File: src/rtl/adder_rr_scheduler.sv
// rtl/adder_rr_scheduler.sv - round-robin scheduler sharing one registered adder among N_REQ requesters
// Define ADDER_SCHED_SAT_EN to clamp sums at 2^W-1 instead of keeping the carry bit.
module adder_rr_scheduler #(
  parameter  int N_REQ = 2,
  parameter  int W     = 4,
  localparam int IDW   = (N_REQ > 1) ? $clog2(N_REQ) : 1
) (
  input  logic               clk,
  input  logic               rst,
  input  logic [N_REQ-1:0]   req,
  input  logic [N_REQ*W-1:0] op_a,
  input  logic [N_REQ*W-1:0] op_b,
  output logic [N_REQ-1:0]   grant,
  output logic               busy,
  output logic               res_valid,
  output logic [W:0]         res_data,
  output logic [IDW-1:0]     res_id
);

  typedef enum logic [1:0] {
    IDLE = 2'd0,
    EXEC = 2'd1,
    DONE = 2'd2
  } state_t;

  state_t           state_q, state_d;
  logic [IDW-1:0]   ptr_q, ptr_d;
  logic [N_REQ-1:0] grant_q, grant_d;
  logic [W-1:0]     opa_q, opa_d;
  logic [W-1:0]     opb_q, opb_d;
  logic [IDW-1:0]   id_q, id_d;
  logic [W:0]       sum_q, sum_d;
  logic             res_valid_q, res_valid_d;
  logic [W:0]       res_data_q, res_data_d;
  logic [IDW-1:0]   res_id_q, res_id_d;

  logic [IDW-1:0]   win_idx;
  logic             win_found;
  logic [W:0]       raw_sum;
  logic [W:0]       exec_sum;

  // Scan from ptr upward with explicit wrap so a non-power-of-2 N_REQ never yields an index >= N_REQ.
  always_comb begin
    int k;
    k         = 0;
    win_idx   = '0;
    win_found = 1'b0;
    for (int j = 0; j < N_REQ; j++) begin
      k = int'(ptr_q) + j;
      if (k >= N_REQ) k = k - N_REQ;
      if (!win_found && req[k[IDW-1:0]]) begin
        win_found = 1'b1;
        win_idx   = k[IDW-1:0];
      end
    end
  end

  assign raw_sum = {1'b0, opa_q} + {1'b0, opb_q};

`ifdef ADDER_SCHED_SAT_EN
  assign exec_sum = raw_sum[W] ? {1'b0, {W{1'b1}}} : raw_sum;
`else
  assign exec_sum = raw_sum;
`endif

  always_comb begin
    state_d     = state_q;
    ptr_d       = ptr_q;
    grant_d     = '0;
    opa_d       = opa_q;
    opb_d       = opb_q;
    id_d        = id_q;
    sum_d       = sum_q;
    res_valid_d = 1'b0;
    res_data_d  = res_data_q;
    res_id_d    = res_id_q;
    case (state_q)
      IDLE: begin
        if (win_found) begin
          grant_d = N_REQ'(1) << win_idx;
          opa_d   = op_a[win_idx*W +: W];
          opb_d   = op_b[win_idx*W +: W];
          id_d    = win_idx;
          state_d = EXEC;
        end
      end
      EXEC: begin
        sum_d   = exec_sum;
        state_d = DONE;
      end
      DONE: begin
        res_valid_d = 1'b1;
        res_data_d  = sum_q;
        res_id_d    = id_q;
        ptr_d       = (id_q == IDW'(N_REQ - 1)) ? '0 : id_q + IDW'(1);
        state_d     = IDLE;
      end
      default: state_d = IDLE;
    endcase
  end

  always_ff @(posedge clk) begin
    if (rst) begin
      state_q     <= IDLE;
      ptr_q       <= '0;
      grant_q     <= '0;
      opa_q       <= '0;
      opb_q       <= '0;
      id_q        <= '0;
      sum_q       <= '0;
      res_valid_q <= 1'b0;
      res_data_q  <= '0;
      res_id_q    <= '0;
    end else begin
      state_q     <= state_d;
      ptr_q       <= ptr_d;
      grant_q     <= grant_d;
      opa_q       <= opa_d;
      opb_q       <= opb_d;
      id_q        <= id_d;
      sum_q       <= sum_d;
      res_valid_q <= res_valid_d;
      res_data_q  <= res_data_d;
      res_id_q    <= res_id_d;
    end
  end

  assign grant     = grant_q;
  assign busy      = (state_q == EXEC) || (state_q == DONE);
  assign res_valid = res_valid_q;
  assign res_data  = res_data_q;
  assign res_id    = res_id_q;

endmodule

File: config.mk
export PLATFORM = ihp-sg13g2
export DESIGN_NAME = adder_rr_scheduler
export DESIGN_NICKNAME = d
export VERILOG_FILES = /design/src/rtl/adder_rr_scheduler.sv
export SDC_FILE = /design/constraint.sdc
export NUM_CORES = 1
export LEC_CHECK = 0
export ABC_AREA = 0
export BUFFER_PORTS_ARGS = -buffer_cell sg13g2_buf_4
export CORE_ASPECT_RATIO = 0.8
export CORE_MARGIN = 22
export CORE_UTILIZATION = 50
export DETAILED_ROUTE_END_ITERATION = 8
export PLACE_DENSITY_LB_ADDON = 0.2
export SYNTH_ARGS = -nofsm -noshare
export SYNTH_HDL_FRONTEND = slang
export SYNTH_SLANG_ARGS = --single-unit
File: constraint.sdc
create_clock -name clk -period 1.15 [get_ports clk]
set_input_delay 0.115 -clock clk [delete_from_list [all_inputs] [get_ports clk]]
set_output_delay 0.115 -clock clk [all_outputs]
set_load 0.01 [all_outputs]
==> impl_results.md, run 1 <==
- Sw Pwr: 359 uW
- Max Fclk: 979 MHz
- Part of the power in registers: 68.5%
- Metal3 WL: 1.54 mm
- Worst path bufs/invs: 2
- Final setup vio count: 0
- Hold Path Sink: id_q$_SDFFE_PP0P_
- Crit start category: flop
- Hold_ws: 68.4 ps
- CP max FO: 7
- Max_slew headroom: 90.2%
- CTS tree: built
- Largest net degree at the start of global routing: 9
- HP Class: in2reg
- Critical Path RT: 1030 ps
- Sw frac: 18.5%
- First-pass GRT wire length: 7.58 mm
- Cts repair resizes: 0
- Internal power: 1.58 mW
- Outcome: finished clean
- Initial antenna violation count: 0
- Skew-Pair Late Insertion Delay: 200 ps
- Initial Utilization: 52.4%
- Wl on Metal2: 2.97 mm
- RSZ-0062 raised after global routing: false
- Seq/Total Area, Yosys: 51.4%
- Hold Path Depth: 2
- FF-to-FF Start: state_q[1]$_SDFFE_PP0P_
- Worst flop-to-flop path endpoint: opa_q[3]$_SDFFE_PP0P_
- Die Area: 13100 um^2
- Post-layout minimum cycle time: 1020 ps
- Fillers: 250
- Aggregate routed wire length: 4.64 mm
- Ant diodes: 0
- Synthesized flop and latch total: 26
- Total track usage: 5.37%
- Routed WL per cell: 21.1 um
- Congestion Overflow GR: 0
- Routability-driven placement congestion ratio: 0.488
- CP max-delay cell: dfrbpq_1
- Top FF cell, synth: dfrbpq_1
- Worst setup EP type: output pin
- Synth warnings: 1
- Vias in the first global route: 1182
- PortBufs: 29
- Slew Limit Fails: 0
- Number of remaining DRC errors: 0
- Mean Syn Cell Area: 15.6 um^2
- Final nets: 240
- Crit-path cells: nand2b_1 -> buf_1 -> nand2_1 -> buf_4
- Post-route ant nets: 0
- Critical path class: reg2out
- Worst r2r path cells: 5
- H-tree depth: 2
- Mapped Cells: 159
- Overall power: 1.94 mW
- Buffer depth of the longest clock path: 2
- Pins over their fanout limit: 0
- Hold Fails Final Rpt: 0
- Via Count: 1160
- Biggest cell delay along the critical path: 220 ps
- Leak: 116 nW
- WP data arrival: 910 ps
- Worst Max-Slew Pin Slew: 245 ps
- Setup TNS: 0 ps
- Proportion of power drawn by the clock network: 18.7%
- CTS buffer count: 5
- Clk_skew: 3.47 ps
- # Taps: 0
- Share of cells above drive strength 1: 16.4%
- Combinational power share: 12.8%
- Initial DRC count: 80
- Via-to-Cell Ratio: 5.27
- Post-DP HPWL: 3.81 mm
- Clk pin slew, worst setup/hold paths: 50 ps
- Die Y: 107 um
- CTS sink cnt: 26
- Metal4 wire len: 123 um
- R2R setup slack: 130 ps
- Pwr dens: 623 nW/um^2
- Die width: 123 um
- Row cnt: 16
- Root buf cell: buf_4
- CP delay by family, top: simple AND/OR/NAND/NOR gates
- Maximum VDD drop: 4250 uV
- Core area: 4730 um^2
- Layout area overhead: 25.9%
- Hold path start: rst
- Ports: 30
- Post-CTS setup buffer count: 0
- Final period utilization: 88.8%
- Distinct cells, synth: 26
- Cts hold-fix bufs: 0
- Max-Cap Viols: 0
- Post-Syn Area: 2480 um^2
- Initial DRT Pass Iterations: 4
[stage by stage]
| stage | setup slack [ps] | std cells | cell area, um^2 | util (%) |
|---|---|---|---|---|
| 2_1_floorplan | 367 | 184 | 2660 | - |
| 3_3_place_gp | 242 | 213 | 3040 | 64.2 |
| 3_5_place_dp | 150 | 213 | 3040 | 64.2 |
| 4_1_cts | 116 | 220 | 3120 | 66.0 |
| 5_1_grt | 2.58 | 220 | 3120 | 66.0 |
| 6_report | 129 | 220 | 3120 | 66.0 |
[per-layer routing]
| layer | vias to the layer above | part of all wire [%] | track usage [%] |
|---|---|---|---|
| Metal3 | 21 | 33 | 6.47 |
| Metal2 | 495 | 64 | 16.7 |
| Metal1 | 644 | - | - |
| Metal5 | - | 0 | 0 |
| Metal4 | 0 | 2.7 | 0 |
[sequential cells by signal (all words and copies together) (netlist names), 2 cells and up]
register	flops
grant	2
opb_q	4
state_q	2
opa_q	4
sum_q	5
res_data	5
[worst register-to-register path, stage by stage, from the launching register on]
cell and delay (ps):
dfrbpq_1 210, nor2_1 130, nand2b_1 160, buf_1 190, nor3_1 140, nor3_1 70
[cells by family (layout without fill, tap and decap cells)]
group           after synthesis  count (layout)  synth area share (%)
xor+xnor                      5               5                  2.93
compound gates               24              24                  9.44
other cells                   1              26                 0.293
simple gates                 83              83                  29.1
buf+inv                      20              56                  6.88
flops                        26              26                  51.4
[cell usage after synthesis, types with 2 or more instances]
cell | instances | area share, %
dfrbpq_1 | 26 | 51
nand2_1 | 20 | 5.9
nor2_1 | 20 | 5.9
a21oi_1 | 19 | 7.0
nor3_1 | 18 | 6.6
inv_1 | 10 | 2.2
and3_1 | 9 | 4.6
buf_1 | 5 | 1.5
nand2b_1 | 4 | 1.5
nand3_1 | 3 | 1.1
xor2_1 | 3 | 1.8
a221oi_1 | 2 | 1.2
and2_1 | 2 | 0.73
buf_2 | 2 | 0.73
buf_8 | 2 | 1.9
nor2b_1 | 2 | 0.73
or2_1 | 2 | 0.73
xnor2_1 | 2 | 1.2
[worst max path at each step]
stage                     cells past startpoint                    end  slack [ps]               startpoint
final                                         4                   busy         130  state_q[0]$_SDFFE_PP0P_
after detailed placement                      6  opa_q[3]$_SDFFE_PP0P_         150                   req[1]
after global routing                          5  opa_q[3]$_SDFFE_PP0P_           3  state_q[0]$_SDFFE_PP0P_
after CTS                                     4                   busy         120  state_q[0]$_SDFFE_PP0P_
after floorplan                               4  sum_q[3]$_SDFFE_PP0P_         370    opa_q[0]$_SDFFE_PP0P_
after global placement                        5  opa_q[3]$_SDFFE_PP0P_         240       ptr_q$_SDFFE_PP0P_
[power groups by stage]
stage | Clock [mW] | Sequential [mW] | Combinational, mW
global placement | 0 | 1.35 | 0.232
CTS | 0.372 | 1.33 | 0.246
floorplan | 0 | 1.34 | 0.170
detailed placement | 0 | 1.35 | 0.245
finish | 0.364 | 1.33 | 0.248
global route | 0.406 | 1.34 | 0.278
[layout make-up]
cell class / count / area [um^2] / area share (%)
sequential: 26 / 1270 / 40.8
timing repair buffer: 39 / 494 / 15.8
clock inverter: 2 / 10.9 / 0.349
tie: 26 / 189 / 6.05
multi-input combinational: 112 / 1030 / 32.9
clock buffer: 5 / 72.6 / 2.33
inverter: 10 / 54.4 / 1.74
[placed cells by master (no fill, tap or decap), types with 2 or more instances in the layout]
master,netlist,final
nand3_1,3,3
nor3_1,18,18
a221oi_1,2,2
and2_1,2,2
or2_1,2,2
and3_1,9,9
nor2b_1,2,2
nor2_1,20,20
nand2_1,20,20
xor2_1,3,3
nand2b_1,4,4
a21oi_1,19,19
dfrbpq_1,26,26
tiehi,1,26
buf_1,5,10
xnor2_1,2,2
buf_4,1,34
inv_1,10,12
(Power assumes the default switching activity.)
==> run 2: changes to the inputs <==
- BUFFER_PORTS_ARGS: -buffer_cell sg13g2_buf_4 -> unset
- DONT_BUFFER_PORTS: unset -> 1
==> run 2 against run 1 <==
Against the previous run: total power shrank 3.5%; worst hold slack worse by 38 ps; first-iteration DRC count decreased by 44%; fmax increased by 4.9%; worst setup slack gained 48 ps; register-to-register slack gained 50 ps; critical path depth up 1; final cell count down 13%; largest cell class unchanged; largest power group unchanged; highest routed layer unchanged.
==> impl_results.md, run 2 (synthesis results as in run 1) <==
- Outcome: finished clean
- Root buf cell: buf_4
- Worst flop-to-flop path endpoint: opa_q[1]$_SDFFE_PP0P_
- Layout area overhead: 9.30%
- Post-DP HPWL: 3.10 mm
- Post-route ant nets: 0
- Total track usage: 4.55%
- Worst setup EP type: flop
- Max Fclk: 1030 MHz
- Core area: 4730 um^2
- Slew Limit Fails: 0
- Cell Area, Placed: 2580 um^2
- Hold Path Depth: 2
- Critical path class: reg2reg
- Row cnt: 16
- Largest net degree at the start of global routing: 25
- Via-to-Cell Ratio: 5.27
- Die Y: 107 um
- CTS tree: built
- CP max FO: 8
- Initial antenna violation count: 0
- Biggest cell delay along the critical path: 210 ps
- Maximum VDD drop: 8490 uV
- Critical Path RT: 1230 ps
- WP data arrival: 1050 ps
- HP Class: in2reg
- RSZ-0062 raised after global routing: false
- Die width: 123 um
- Final period utilization: 84.6%
- Aggregate routed wire length: 3.93 mm
- Leak: 133 nW
- Clk_skew: 4.63 ps
- Final nets: 211
- Worst r2r path cells: 5
- Fillers: 272
- CP max-delay cell: dfrbpq_1
- Post-CTS setup buffer count: 0
- Ant diodes: 0
- Max_slew headroom: 90.1%
- FF-to-FF Start: state_q[0]$_SDFFE_PP0P_
- Routed WL per cell: 20.6 um
- Most frequent cells in the layout: 26 x dfrbpq_1, 26 x tiehi, 20 x nand2_1, 20 x nor2_1, 19 x a21oi_1
- Number of remaining DRC errors: 0
- Design Area, Final: 2710 um^2
- Hold Path Sink: grant[1]$_SDFF_PP0_
- Die Area: 13100 um^2
- Skew-Pair Late Insertion Delay: 190 ps
- Clk pin slew, worst setup/hold paths: 50 ps
- Crit start category: flop
- Routability-driven placement congestion ratio: 0.486
- Initial Utilization: 52.4%
- Buffer depth of the longest clock path: 2
- # Taps: 0
- First-pass GRT wire length: 6.67 mm
- H-tree depth: 2
- Pwr dens: 692 nW/um^2
- Pins over their fanout limit: 0
- CTS buffer count: 5
- Ports: 30
- Via Count: 1007
- Layout Cells excl Fill: 191
- Vias in the first global route: 1053
- Worst Max-Slew Pin Slew: 248 ps
- Hold path start: req[1]
- Placed insts: 179
- Final setup vio count: 0
- PortBufs: 0
- Congestion Overflow GR: 0
- Crit-path cells: nor2_1 -> nand2b_1 -> buf_1 -> nor3_1 -> nor3_1
- Post-layout minimum cycle time: 973 ps
- Initial DRC count: 45
- Share of cells above drive strength 1: 3.66%
- Setup TNS: 0 ps
- Hold Fails Final Rpt: 0
- CTS sink cnt: 26
- Max-Cap Viols: 0
- R2R setup slack: 180 ps
- Initial DRT Pass Iterations: 4
- CP dominant cell by count: nor3_1
-- run 2: cell types whose count changed in the layout (fill, tap and decap cells not counted), sizes merged --
| cell | change |
|---|---|
| buf | -30 |
| dlygate4sd3 | +1 |
-- run 2: critical path, delay by kind of cell (launching register included) --
family | cells | cell delay, ps
buffers and inverters | 1 | 170
DFF | 1 | 210
and+or+nand+nor | 4 | 480
-- run 2: cell type report --
type                       instances  area (um^2)  share of cell area [%]
sequential                        26         1270                    47.0
multi-input combinational        112         1030                    37.9
clock inverter                     2         10.9                   0.402
clock buffer                       5         72.6                    2.68
timing repair buffer              10         81.6                    3.01
inverter                          10         54.4                    2.01
tie                               26          189                    6.97
-- run 2: worst max-delay path by stage --
stage | startpoint | end | cells after the start
after global placement | state_q[0]$_SDFFE_PP0P_ | opa_q[3]$_SDFFE_PP0P_ | 5
after floorplan | opa_q[0]$_SDFFE_PP0P_ | sum_q[3]$_SDFFE_PP0P_ | 4
after detailed placement | state_q[0]$_SDFFE_PP0P_ | opa_q[1]$_SDFFE_PP0P_ | 5
final | state_q[0]$_SDFFE_PP0P_ | opa_q[1]$_SDFFE_PP0P_ | 5
after CTS | state_q[0]$_SDFFE_PP0P_ | opa_q[1]$_SDFFE_PP0P_ | 5
after global routing | state_q[0]$_SDFFE_PP0P_ | opa_q[1]$_SDFFE_PP0P_ | 5
-- run 2: what timing repair did --
| action | in CTS | in global routing |
|---|---|---|
| hold buffers | 1 | 0 |
| endpoints found under the hold margin | 24 | 0 |
| gates resized for setup | 0 | 0 |
-- run 2: per-layer routing --
layer	vias up	track usage, %	wire length (um)
Metal5	-	0	0
Metal4	0	0	52
Metal3	7	5.91	1420
Metal2	416	13.6	2460
Metal1	584	-	-
-- run 2: through the flow --
step	hold WS, ps	power (mW)	worst slack [ps]	util [%]
detailed placement	181	1.53	183	54.5
CTS	26.3	1.88	142	56.6
global placement	180	1.52	210	54.5
finish	30.9	1.87	177	57.2
floorplan	273	1.51	367	-
global route	24.6	1.96	53.9	57.2
-- run 2: report_power, final --
group | switching [mW] | internal (mW)
Sequential | 0.0341 | 1.30
Combinational | 0.106 | 0.0791
Clock | 0.190 | 0.166
==> run 3: changes to the inputs <==
- clock period: 1.15 -> 0.9 ns (I/O delays scaled with it)
==> run 3 against run 2 <==
Against the previous run: the run now ends with negative hold slack unresolved; via count rose by 7.3%; sequential cell count is the same; non-clock buffer count rose by 5; clock-buffer cell count stayed put; global-route usage rose by 0.27 points; worst setup slack lost 160 ps; critical endpoint is now sum_q[4]$_SDFFE_PP0P_.
==> impl_results.md, run 3 (synthesis results as in run 1) <==
- Pins over their fanout limit: 0
- Aggregate routed wire length: 4.17 mm
- Hold path start: rst
- Metal4 wire len: 49 um
- Share of cells above drive strength 1: 9.69%
- Layout area overhead: 12.0%
- First-pass GRT wire length: 7.06 mm
- Total track usage: 4.82%
- CP max FO: 4
- Die width: 123 um
- Skew-Pair Late Insertion Delay: 190 ps
- Core area: 4730 um^2
- Critical Path RT: 950 ps
- Post-layout minimum cycle time: 880 ps
- Final period utilization: 97.7%
- Die Area: 13100 um^2
- Max-Cap Viols: 0
- Design Area, Final: 2780 um^2
- # Taps: 0
- Initial DRC count: 58
- Max Fclk: 1140 MHz
- CTS buffer count: 5
- Most common cell after layout, fill and taps aside: tiehi
- Post-DP HPWL: 3.37 mm
- Maximum VDD drop: 6430 uV
- Routability-driven placement congestion ratio: 0.484
- PortBufs: 0
- Setup crit start: opb_q[1]$_SDFFE_PP0P_
- Clk_skew: 3.40 ps
- Congestion Overflow GR: 0
- CTS sink cnt: 26
- Post-route setup slack: 20.4 ps
- Slew Limit Fails: 0
- Cell Area, Placed: 2650 um^2
- Via-to-Cell Ratio: 5.52
- Clk pin slew, worst setup/hold paths: 50 ps
- Leak: 132 nW
- Buffer depth of the longest clock path: 2
- Final nets: 216
- Wl on Metal2: 2.63 mm
- Ant diodes: 0
- Overall power: 2.42 mW
- Critical path class: reg2reg
- Vias in the first global route: 1134
- Pwr dens: 871 nW/um^2
- HP Class: in2reg
- Initial Utilization: 52.4%
- Worst Max-Slew Pin Slew: 169 ps
- Max_slew headroom: 93.3%
- Hold Fails Final Rpt: 24
- Outcome: finished, violations left
- Largest net degree at the start of global routing: 26
- Number of remaining DRC errors: 0
- Die Y: 107 um
- Routed WL per cell: 21.3 um
- CTS tree: built
- Root buf cell: buf_4
- FF-to-FF Start: opb_q[1]$_SDFFE_PP0P_
- Final setup vio count: 0
- Row cnt: 16
- Initial antenna violation count: 0
- Initial DRT Pass Iterations: 4
- Failing checks: negative hold slack
- Hold_ws: -53.2 ps
- H-tree depth: 2
- Crit start category: flop
- Metal3 WL: 1.49 mm
- Most frequent cells in the layout: 26 x tiehi, 23 x dfrbpq_1, 20 x nand2_1, 19 x nor2_1, 19 x a21oi_1
- Worst setup EP type: flop
- WP data arrival: 930 ps
- Pre-CTS WS: -3.63 ps
- Ports: 30
- RSZ-0062 raised after global routing: true
- Post-route ant nets: 0
- Via Count: 1081
## run 3: critical path: stages (launching register included)
cell	delay, ps
dfrbpq_2	210
a22oi_1	90
o21ai_1	180
nand3_1	110
a221oi_1	150
## run 3: through the flow
stage	util (%)	setup TNS, ps	instances
final	58.7	0	196
after detailed placement	56.0	-3.63	187
after global routing	58.7	-420	196
after CTS	58.1	0	196
after floorplan	-	0	184
after global placement	56.0	0	187
## run 3: final timing paths
| path | slack, ps | depth (start not counted) | end |
|---|---|---|---|
| worst min-delay path | -50 | 1 | res_id$_SDFFE_PP0P_ |
| worst max register to register | 20 | 4 | sum_q[4]$_SDFFE_PP0P_ |
| worst min register to register | 290 | 2 | res_data[3]$_SDFFE_PP0P_ |
| worst max-delay path | 20 | 4 | sum_q[4]$_SDFFE_PP0P_ |
## run 3: area by class of cell
cell class	instances	area (um^2)
Fill cell	259	1960
Sequential cell	26	1280
Multi-Input combinational cell	112	1050
Tie cell	26	189
Timing Repair Buffer	15	123
Clock buffer	5	72.6
Inverter	10	54.4
Clock inverter	2	10.9
## run 3: power by group
group | switching [mW] | total, mW | internal [mW]
combinational | 0.144 | 0.260 | 0.116
clock | 0.241 | 0.453 | 0.212
sequential | 0.0399 | 1.70 | 1.66
total | 0.425 | 2.42 | 1.99
## run 3: layer usage
metal | global-route usage [%] | up-vias | part of all wire [%]
Metal5 | 0 | - | 0
Metal4 | 0 | 0 | 1.2
Metal3 | 6.15 | 21 | 36
Metal2 | 14.5 | 466 | 63
Metal1 | - | 594 | -
## run 3: timing repair
item / 4_1_cts / 5_1_grt
resized for setup: 1 / 8
endpoints found under the hold margin: 24 / 24
pin swaps: 2 / 4
setup buffers: 2 / 0
setup endpoints to repair: 2 / 19
cloned: 0 / 0
